`src/rtl/score_sequencer.sv`:
```
// ============================================================================
// Module  : score_sequencer
// Brief   : Note-by-note judgement sequencer around an external Scoring unit.
//           Optional consecutive-miss failure enabled by SCORE_SEQ_FAIL_EN.
// Revision: 1.0 - initial release
// ============================================================================
`default_nettype none

module score_sequencer #(
    parameter int T_W         = 20,
    parameter int MISS_WIN    = 188,
    parameter int FAIL_MISSES = 8
) (
    input  logic           clk,
    input  logic           rst_n,
    input  logic           start,
    input  logic [20:0]    total_note,
    input  logic [1:0]     mod,
    input  logic [3:0]     difficulty,
    input  logic [T_W-1:0] game_time,
    input  logic           chart_valid,
    output logic           chart_ready,
    input  logic [T_W-1:0] chart_time,
    input  logic [2:0]     chart_octave,
    input  logic [3:0]     chart_note,
    input  logic [2:0]     chart_len,
    input  logic           hit_valid,
    output logic           hit_ready,
    input  logic [T_W-1:0] hit_time,
    input  logic [2:0]     hit_octave,
    input  logic [3:0]     hit_note,
    input  logic [2:0]     hit_len,
    output logic [T_W-1:0] sc_clock,
    output logic [2:0]     sc_octave,
    output logic [3:0]     sc_note,
    output logic [2:0]     sc_length,
    output logic [T_W-1:0] sc_goal_clock,
    output logic [2:0]     sc_goal_octave,
    output logic [3:0]     sc_goal_note,
    output logic [2:0]     sc_goal_length,
    output logic [20:0]    sc_last_combo,
    output logic [20:0]    sc_now_cnt,
    output logic [20:0]    sc_total_note,
    output logic [1:0]     sc_mod,
    output logic [3:0]     sc_difficutly,
    output logic [23:0]    sc_last_base_score,
    input  logic [20:0]    sc_base,
    input  logic [20:0]    sc_bonus,
    input  logic [20:0]    sc_combo,
    input  logic [20:0]    sc_acc,
    input  logic [2:0]     sc_level,
    output logic [23:0]    total_score,
    output logic [20:0]    combo,
    output logic [20:0]    max_combo,
    output logic [20:0]    note_cnt,
    output logic [20:0]    acc,
    output logic [2:0]     level,
    output logic           busy,
    output logic           done,
    output logic           fail
);

    localparam logic [2:0] c_IDLE   = 3'd0;
    localparam logic [2:0] c_FETCH  = 3'd1;
    localparam logic [2:0] c_WAIT   = 3'd2;
    localparam logic [2:0] c_EVAL   = 3'd3;
    localparam logic [2:0] c_COMMIT = 3'd4;
    localparam logic [2:0] c_END    = 3'd5;
    localparam logic [2:0] c_LEVEL_RST = 3'd6;

    logic [2:0]  r_state;
    logic [23:0] r_base_acc;

    logic [T_W:0]  w_deadline;
    logic          w_timeout;
    logic [24:0]   w_score_sum;
    logic [24:0]   w_base_sum;
    logic [20:0]   w_cnt_inc;
    logic          w_last_note;
    logic          w_start_ok;
    logic          w_fail_now;

    // Extra top bit keeps the late-window deadline from wrapping near the end of time.
    assign w_deadline  = {1'b0, sc_goal_clock} + (T_W+1)'(MISS_WIN);
    assign w_timeout   = {1'b0, game_time} > w_deadline;
    assign w_score_sum = {1'b0, total_score} + 25'(sc_base) + 25'(sc_bonus);
    assign w_base_sum  = {1'b0, r_base_acc} + 25'(sc_base);
    assign w_cnt_inc   = note_cnt + 21'd1;
    assign w_last_note = (w_cnt_inc == sc_total_note);
    assign w_start_ok  = start && ((r_state == c_IDLE) || (r_state == c_END));

    always_ff @(posedge clk or negedge rst_n) begin
        if (!rst_n) begin
            r_state            <= c_IDLE;
            chart_ready        <= 1'b0;
            hit_ready          <= 1'b0;
            busy               <= 1'b0;
            done               <= 1'b0;
            sc_clock           <= '0;
            sc_octave          <= '0;
            sc_note            <= '0;
            sc_length          <= '0;
            sc_goal_clock      <= '0;
            sc_goal_octave     <= '0;
            sc_goal_note       <= '0;
            sc_goal_length     <= '0;
            sc_last_combo      <= '0;
            sc_now_cnt         <= '0;
            sc_total_note      <= '0;
            sc_mod             <= '0;
            sc_difficutly      <= '0;
            sc_last_base_score <= '0;
            r_base_acc         <= '0;
            total_score        <= '0;
            combo              <= '0;
            max_combo          <= '0;
            note_cnt           <= '0;
            acc                <= '0;
            level              <= c_LEVEL_RST;
        end else begin
            case (r_state)
                c_IDLE, c_END: begin
                    if (start) begin
                        r_base_acc    <= '0;
                        total_score   <= '0;
                        combo         <= '0;
                        max_combo     <= '0;
                        note_cnt      <= '0;
                        acc           <= '0;
                        level         <= c_LEVEL_RST;
                        sc_total_note <= total_note;
                        sc_mod        <= mod;
                        sc_difficutly <= difficulty;
                        chart_ready   <= 1'b1;
                        busy          <= 1'b1;
                        done          <= 1'b0;
                        r_state       <= c_FETCH;
                    end
                end
                c_FETCH: begin
                    if (chart_valid && chart_ready) begin
                        sc_goal_clock  <= chart_time;
                        sc_goal_octave <= chart_octave;
                        sc_goal_note   <= chart_note;
                        sc_goal_length <= chart_len;
                        chart_ready    <= 1'b0;
                        hit_ready      <= 1'b1;
                        r_state        <= c_WAIT;
                    end
                end
                c_WAIT: begin
                    if ((hit_valid && hit_ready) || w_timeout) begin
                        sc_last_combo      <= combo;
                        sc_now_cnt         <= w_cnt_inc;
                        sc_last_base_score <= r_base_acc;
                        hit_ready          <= 1'b0;
                        r_state            <= c_EVAL;
                        if (hit_valid && hit_ready) begin
                            sc_clock  <= hit_time;
                            sc_octave <= hit_octave;
                            sc_note   <= hit_note;
                            sc_length <= hit_len;
                        end else begin
                            // Inverted octave guarantees the scorer sees a non-matching note.
                            sc_clock  <= game_time;
                            sc_octave <= ~sc_goal_octave;
                            sc_note   <= sc_goal_note;
                            sc_length <= sc_goal_length;
                        end
                    end
                end
                c_EVAL: begin
                    r_state <= c_COMMIT;
                end
                c_COMMIT: begin
                    total_score <= w_score_sum[24] ? 24'hFF_FFFF : w_score_sum[23:0];
                    r_base_acc  <= w_base_sum[24]  ? 24'hFF_FFFF : w_base_sum[23:0];
                    combo       <= sc_combo;
                    max_combo   <= (sc_combo > max_combo) ? sc_combo : max_combo;
                    note_cnt    <= w_cnt_inc;
                    acc         <= sc_acc;
                    level       <= sc_level;
                    if (w_last_note || w_fail_now) begin
                        done    <= 1'b1;
                        busy    <= 1'b0;
                        r_state <= c_END;
                    end else begin
                        chart_ready <= 1'b1;
                        r_state     <= c_FETCH;
                    end
                end
                default: begin
                    chart_ready <= 1'b0;
                    hit_ready   <= 1'b0;
                    busy        <= 1'b0;
                    r_state     <= c_IDLE;
                end
            endcase
        end
    end

`ifdef SCORE_SEQ_FAIL_EN
    localparam int c_CNT_W = $clog2(FAIL_MISSES + 1);

    logic [c_CNT_W-1:0] r_miss_cnt;
    logic               r_fail;
    logic               w_zero;

    assign w_zero     = (sc_base == 21'd0);
    assign w_fail_now = w_zero && ((32'(r_miss_cnt) + 32'd1) >= 32'(FAIL_MISSES)) &&
                        (sc_mod != 2'b01);
    assign fail       = r_fail;

    always_ff @(posedge clk or negedge rst_n) begin
        if (!rst_n) begin
            r_miss_cnt <= '0;
            r_fail     <= 1'b0;
        end else if (w_start_ok) begin
            r_miss_cnt <= '0;
            r_fail     <= 1'b0;
        end else if (r_state == c_COMMIT) begin
            if (!w_zero) begin
                r_miss_cnt <= '0;
            end else if (r_miss_cnt != c_CNT_W'(FAIL_MISSES)) begin
                r_miss_cnt <= r_miss_cnt + 1'b1;
            end
            if (w_fail_now) begin
                r_fail <= 1'b1;
            end
        end
    end
`else
    logic w_start_unused;

    assign w_start_unused = w_start_ok;
    assign w_fail_now     = 1'b0;
    // FAIL_MISSES is only meaningful in the failure-enabled build.
    assign fail           = (FAIL_MISSES < 0) & w_start_unused;
`endif

endmodule

`default_nettype wire

```
`config.mk`:
```
export PLATFORM = asap7
export DESIGN_NAME = score_sequencer
export DESIGN_NICKNAME = d
export VERILOG_FILES = /design/src/rtl/score_sequencer.sv
export SDC_FILE = /design/constraint.sdc
export NUM_CORES = 1
export LEC_CHECK = 0
export ABC_AREA = 1
export BUFFER_PORTS_ARGS = -buffer_cell BUFx2_ASAP7_75t_R
export CELL_PAD_IN_SITES_DETAIL_PLACEMENT = 1
export CELL_PAD_IN_SITES_GLOBAL_PLACEMENT = 2
export CORE_UTILIZATION = 36
export CORNER = BC
export CTS_CLUSTER_SIZE = 14
export DETAILED_ROUTE_END_ITERATION = 10
export MAX_ROUTING_LAYER = M5
export PLACE_DENSITY = 0.88
export SKIP_LAST_GASP = 1
export SLEW_MARGIN = 15
export SYNTH_ARGS = -nofsm -noshare
export SYNTH_HDL_FRONTEND = slang
export SYNTH_SLANG_ARGS = --single-unit
```
`constraint.sdc`:
```
# times in ps, capacitances in fF
create_clock -name clk -period 610 [get_ports clk]
set_clock_uncertainty 20 [all_clocks]
set_input_delay 183 -clock clk [delete_from_list [all_inputs] [get_ports clk]]
set_output_delay 183 -clock clk [all_outputs]
set_load 0.5 [all_outputs]
```
==> results.json, run 1 <==
{
  "grt_max_degree": 90,
  "period_share": 0.794,
  "io_buffers": 466,
  "syn_avg_cell_area_sq_um": 0.132,
  "regArea_sq_um": 112,
  "grt_first_pass_wirelength_mm": 11.7,
  "insertedDiodeCount": 0,
  "drv_cap": 0,
  "dp.cells": 3048,
  "setup-tns-final_ps": 0,
  "synthTopCellsByArea": "DFFASRHQNx1 40%, AO21x1 6.6%, INVx1 6.5%",
  "die_h_microns": 29.7,
  "fillers": 5075,
  "ys.flop_type": "DFFASRHQNx1",
  "synth_cells": 2102,
  "vdd_drop_max_mv": 3.34,
  "r2r-end": "sc_now_cnt[12]",
  "drt_wl_total_mm": 7.67,
  "finalNonFillerCells": 3076,
  "max_stage_delay_ps": 63,
  "grt_overflow": 0,
  "worst_pin_slew_ps": 214,
  "row_count": 102,
  "hold_ws_ps": 18.2,
  "clk_path_buf_depth": 3,
  "status": "completed",
  "crit_top_cell": "OAI21x1",
  "yosysWarnings": 1,
  "r2r_start": "sc_goal_clock[8]",
  "critPathCapture": "total_score[0]",
  "h-tree-depth": 1,
  "ys_ff_latch": 295,
  "hp-class": "reg2reg",
  "crit_slowest_cell": "FAx1",
  "clk_pin_slew_worst_paths_ps": 12,
  "most-common-layout-cells": "466 x BUFx2, 408 x INVx1, 295 x DFFASRHQNx1, 295 x TIEHIx1, 208 x AO21x1",
  "slew_viol_final": 0,
  "yosysTopAreaCell": "DFFASRHQNx1",
  "finalSetupViolations": 0,
  "first_pass_iters": 5,
  "mostFrequentLayoutCell": "BUFx2",
  "worstPathCellList": "BUFx2, INVx1, FAx1, INVx1, OA21x2, AO21x1, NOR2x1, OA21x2, NAND2x1, OAI21x1, AO21x1, AOI21x1, OAI22x1, BUFx6f, OAI21x1, OAI21x1",
  "numCtsBuffers": 25,
  "io_pins": 468,
  "ctsRootBufferMaster": "BUFx8",
  "grtUsageTotal": 0.134,
  "seq_area_frac_synth": 0.404,
  "period_minus_slack_ps": 484,
  "yosysUniqueCellTypes": 46,
  "die_w_microns": 29.7,
  "rrSetupSlack_ps": 161,
  "cp.arrival_ps": 525,
  "die_area_sq_um": 885,
  "clk-insertion-delay-late_ps": 76,
  "cp-start-kind": "input pin",
  "netlist.area_leader.share": 0.404,
  "power_density_mw_per_mm2": 13400,
  "async_reset_ff_frac": 1.00,
  "finalHoldViolCount": 0,
  "drive_gt1_frac": 0.299,
  "cts_setup_buffers": 0,
  "vias_per_cell": 6.94,
  "hpwl_mm": 5.92,
  "layout.nets": 3041,
  "power_leakage_uw": 0.172,
  "required_ps": 650,
  "clkSinkCount": 295,
  "slew_headroom": 0.332,
  "vias": 21350,
  "rsz0062_at_grt": "no",
  "critPathLaunch": "sc_base[2]",
  "core_area_sq_um": 763,
  "cts_tree": "built",
  "multi_input_area_sq_um": 139,
  "cp-end-kind": "register",
  "cts_hold_repair.buffers": 0,
  "syn2layout_area_growth_pct": 20.5,
  "cts_resized": 0,
  "first_iter_violations": 346,
  "initial_utilization": 0.363,
  "drc_errors": 0,
  "cp_max_fo": 17,
  "globalplace.congestion": 0.617,
  "first_global_vias": 20499,
  "critical_path_class": "in2reg",
  "clock.fmax_mhz": 2060,
  "synthesis.area_sq_um": 277,
  "ant_nets": 0,
  "wl_per_cell_microns": 2.49,
  "ff2ff_path_depth": 16
}
[cells in the mapped netlist (32+ instances only)]
| library cell | number |
|---|---|
| INVx1 | 409 |
| DFFASRHQNx1 | 295 |
| AO21x1 | 208 |
| NOR2x1 | 195 |
| NAND2x1 | 134 |
| OAI21x1 | 134 |
| AND3x1 | 126 |
| AND2x2 | 78 |
| XOR2x2 | 75 |
| AO21x2 | 70 |
| BUFx2 | 66 |
| AO32x1 | 45 |
| AOI21x1 | 43 |
| XNOR2x2 | 35 |
| OA21x2 | 32 |
[layout make-up]
cell class	count	share of cell area
clock inverters	2	0.00140
clock buffers	26	0.0229
well taps	256	0.0224
tie cells	296	0.0388
repair buffers	486	0.108
multi-input cells	1305	0.418
flip-flops and latches	295	0.335
inverters	410	0.0538
[cell families after synthesis]
kind of cell	Yosys count	share of synthesized area
and+or+nand+nor	602	0.206
AOI/OAI and AO/OA	559	0.211
buffers and inverters	500	0.0929
DFF	295	0.404
xor gates and xnor gates	113	0.0656
adders and majority gates	31	0.0207
other	2	0.000316
[per-layer routing]
metal / track usage / vias up / wire length [microns]
M7: - / - / 0
M6: - / 0 / 0
M5: 0.0225 / 0 / 286
M4: 0.0262 / 270 / 711
M3: 0.210 / 1183 / 3690
M2: 0.242 / 12129 / 2980
M1: - / 7768 / -
[sequential cells by signal, indices dropped and copies added (netlist names), 21 cells and up]
name and count:
acc 21, combo 21, max_combo 21, note_cnt 21, r_base_acc 24, sc_last_base_score 24
sc_last_combo 21, sc_now_cnt 21, sc_total_note 21, total_score 24
[critical path: cells and delay by family]
family / cells / cell delay, ps
adder cells (fa/ha/maj): 1 / 63
AO/OA/AOI/OAI: 9 / 170
buffers and inverters: 4 / 74
AND/OR/NAND/NOR: 2 / 20
[power by group]
group / leakage (uW) / internal (uW) / switching, uW / total [uW]
clock: 0.00794 / 360 / 282 / 642
sequential: 0.0316 / 1050 / 223 / 1270
combinational: 0.133 / 1210 / 1340 / 2550
[worst min path at each step]
stage                         start               to  slack [ps]  cells past startpoint
finish              total_score[13]  total_score[13]          18                      1
CTS                 total_score[12]  total_score[12]          19                      1
detailed placement  total_score[12]  total_score[12]          18                      1
global placement    total_score[12]  total_score[12]          18                      1
floorplan           total_score[10]  total_score[10]          17                      1
global route        total_score[12]  total_score[12]          19                      1
[through the flow]
stage | utilization | power (uW) | instance area (sq um) | setup WS [ps]
after floorplan | - | 3270 | 290 | 112
final | 0.438 | 4460 | 334 | 126
after global routing | 0.438 | 4650 | 334 | 123
after CTS | 0.438 | 4490 | 334 | 137
after detailed placement | 0.427 | 3840 | 326 | 61.9
after global placement | 0.427 | 3800 | 326 | 70.2
Note: power is estimated with default switching activity, not from simulation.
==> run 2, diff against run 1 <==
Clock period 610 ps to 460 ps, I/O delays scaled along.
==> run 2 against run 1 <==
  * Worst setup slack got worse by 96 ps
  * Design area increased by 0.97%
  * Global-route usage about the same
  * Clock power increased by 33%
  * Sequential share of layout area decreased by 0.32 points
  * Highest routed layer unchanged
==> results.json, run 2 (synthesized netlist as in run 1, its figures left out) <==
{
  "finalHoldViolCount": 0,
  "grt_first_pass_wirelength_mm": 11.7,
  "cts_tree": "built",
  "io_buffers": 466,
  "most-common-layout-cells": "466 x BUFx2, 408 x INVx1, 295 x DFFASRHQNx1, 295 x TIEHIx1, 208 x AO21x1",
  "globalplace.congestion": 0.615,
  "vias": 21494,
  "rsz0062_at_grt": "no",
  "first_pass_iters": 4,
  "finalNonFillerCells": 3103,
  "grt_max_degree": 68,
  "first_global_vias": 20611,
  "h-tree-depth": 1,
  "row_count": 102,
  "hp-class": "reg2reg",
  "clk_path_buf_depth": 3,
  "placed_area_sq_um": 329,
  "hpwl_mm": 6.01,
  "finalSetupViolations": 0,
  "power_density_mw_per_mm2": 17700,
  "slew_viol_final": 0,
  "die_h_microns": 29.7,
  "io_pins": 468,
  "cp_max_fo": 30,
  "cts_setup_buffers": 0,
  "vias_per_cell": 6.93,
  "period_share": 0.935,
  "period_minus_slack_ps": 430,
  "die_w_microns": 29.7,
  "grt_overflow": 0,
  "cp.arrival_ps": 465,
  "cts_resized": 0,
  "status": "completed",
  "vdd_drop_max_mv": 5.20,
  "drive_gt1_frac": 0.305,
  "ant_nets": 0,
  "drc_errors": 0,
  "power_leakage_uw": 0.176,
  "slew_headroom": 0.480,
  "core_area_sq_um": 763,
  "clk_pin_slew_worst_paths_ps": 10,
  "drt_wl_total_mm": 7.70,
  "wl_per_cell_microns": 2.48,
  "mostFrequentLayoutCell": "BUFx2",
  "fillers": 5075,
  "clkSinkCount": 295,
  "power.total_uw": 5970,
  "numCtsBuffers": 25,
  "drv_cap": 0,
  "grtUsageTotal": 0.134,
  "initial_utilization": 0.363,
  "syn2layout_area_growth_pct": 21.7,
  "hold_ws_ps": 18.8,
  "required_ps": 495,
  "worst_pin_slew_ps": 166,
  "die_area_sq_um": 885,
  "first_iter_violations": 494,
  "clock.fmax_mhz": 2330,
  "ctsRootBufferMaster": "BUFx8",
  "reg_top3": "r_base_acc x24, sc_last_base_score x24, total_score x24",
  "cp-start-kind": "register",
  "final_area_sq_um": 337,
  "critical_path_class": "reg2reg",
  "finalCoreUtilization": 0.442,
  "cp-end-kind": "register",
  "dp.cells": 3074,
  "insertedDiodeCount": 0,
  "clk-insertion-delay-late_ps": 75,
  "cts_hold_repair.buffers": 0,
  "layout.nets": 3068
}
## run 2: cell count changes in the layout (fill, tap and decap cells not counted), sizes merged
| cell | before | now |
|---|---|---|
| BUF | 512 | 539 |
## run 2: final timing paths
kind                                       start                to  slack, ps  cells past startpoint
worst max-delay path            sc_goal_clock[8]  sc_last_combo[9]         30                     17
worst min-delay path             total_score[10]   total_score[10]         19                      1
worst max register to register  sc_goal_clock[8]  sc_last_combo[9]         30                     17
worst min register to register   total_score[10]   total_score[10]         19                      1
max in group asynchronous                  rst_n      max_combo[3]        225                      3
min in group asynchronous                  rst_n  sc_total_note[1]         35                      1
## run 2: stage by stage
stage | setup TNS [ps] | setup slack [ps]
after floorplan | 0 | 6.81
final | 0 | 29.9
after global routing | 0 | 10.0
after CTS | 0 | 27.2
after detailed placement | -191 | -18.1
after global placement | -54.4 | -11.6
## run 2: report_power, final
part           leakage, uW  internal (uW)  switching (uW)
sequential          0.0316           1390             294
combinational        0.137           1640            1790
clock              0.00794            477             378
## run 2: cell type report
| class | instances | area [sq um] | share of cell area |
|---|---|---|---|
| multi-input cells | 1305 | 139 | 0.414 |
| flip-flops and latches | 295 | 112 | 0.332 |
| repair buffers | 513 | 39.4 | 0.117 |
| inverters | 410 | 18.0 | 0.0533 |
| tie cells | 296 | 12.9 | 0.0384 |
| clock buffers | 26 | 7.65 | 0.0227 |
| well taps | 256 | 7.46 | 0.0221 |
| clock inverters | 2 | 0.467 | 0.00138 |
## run 2: critical path: stages, from the launching register on
cell and delay (ps):
DFFASRHQNx1 53, NOR2x1 21, NAND2x1 14, OAI21x1 29, NAND3x1 41, NAND2x2 12, NOR2x1 13, NOR2x1 10
NAND2x1 19, NOR3x2 16, NAND2x1 17, OAI21x1 10, AOI21x1 22, NOR2x2 21, BUFx6f 20, BUFx6f 26
NOR2x1 13, AO21x2 14
## run 2: per-layer routing
layer	vias to the layer above	GRT usage	wire [microns]
M3	1270	0.209	3690
M1	7823	-	-
M2	12142	0.241	2960
M5	0	0.0230	305
M6	0	-	0
M4	259	0.0275	743
M7	-	-	0
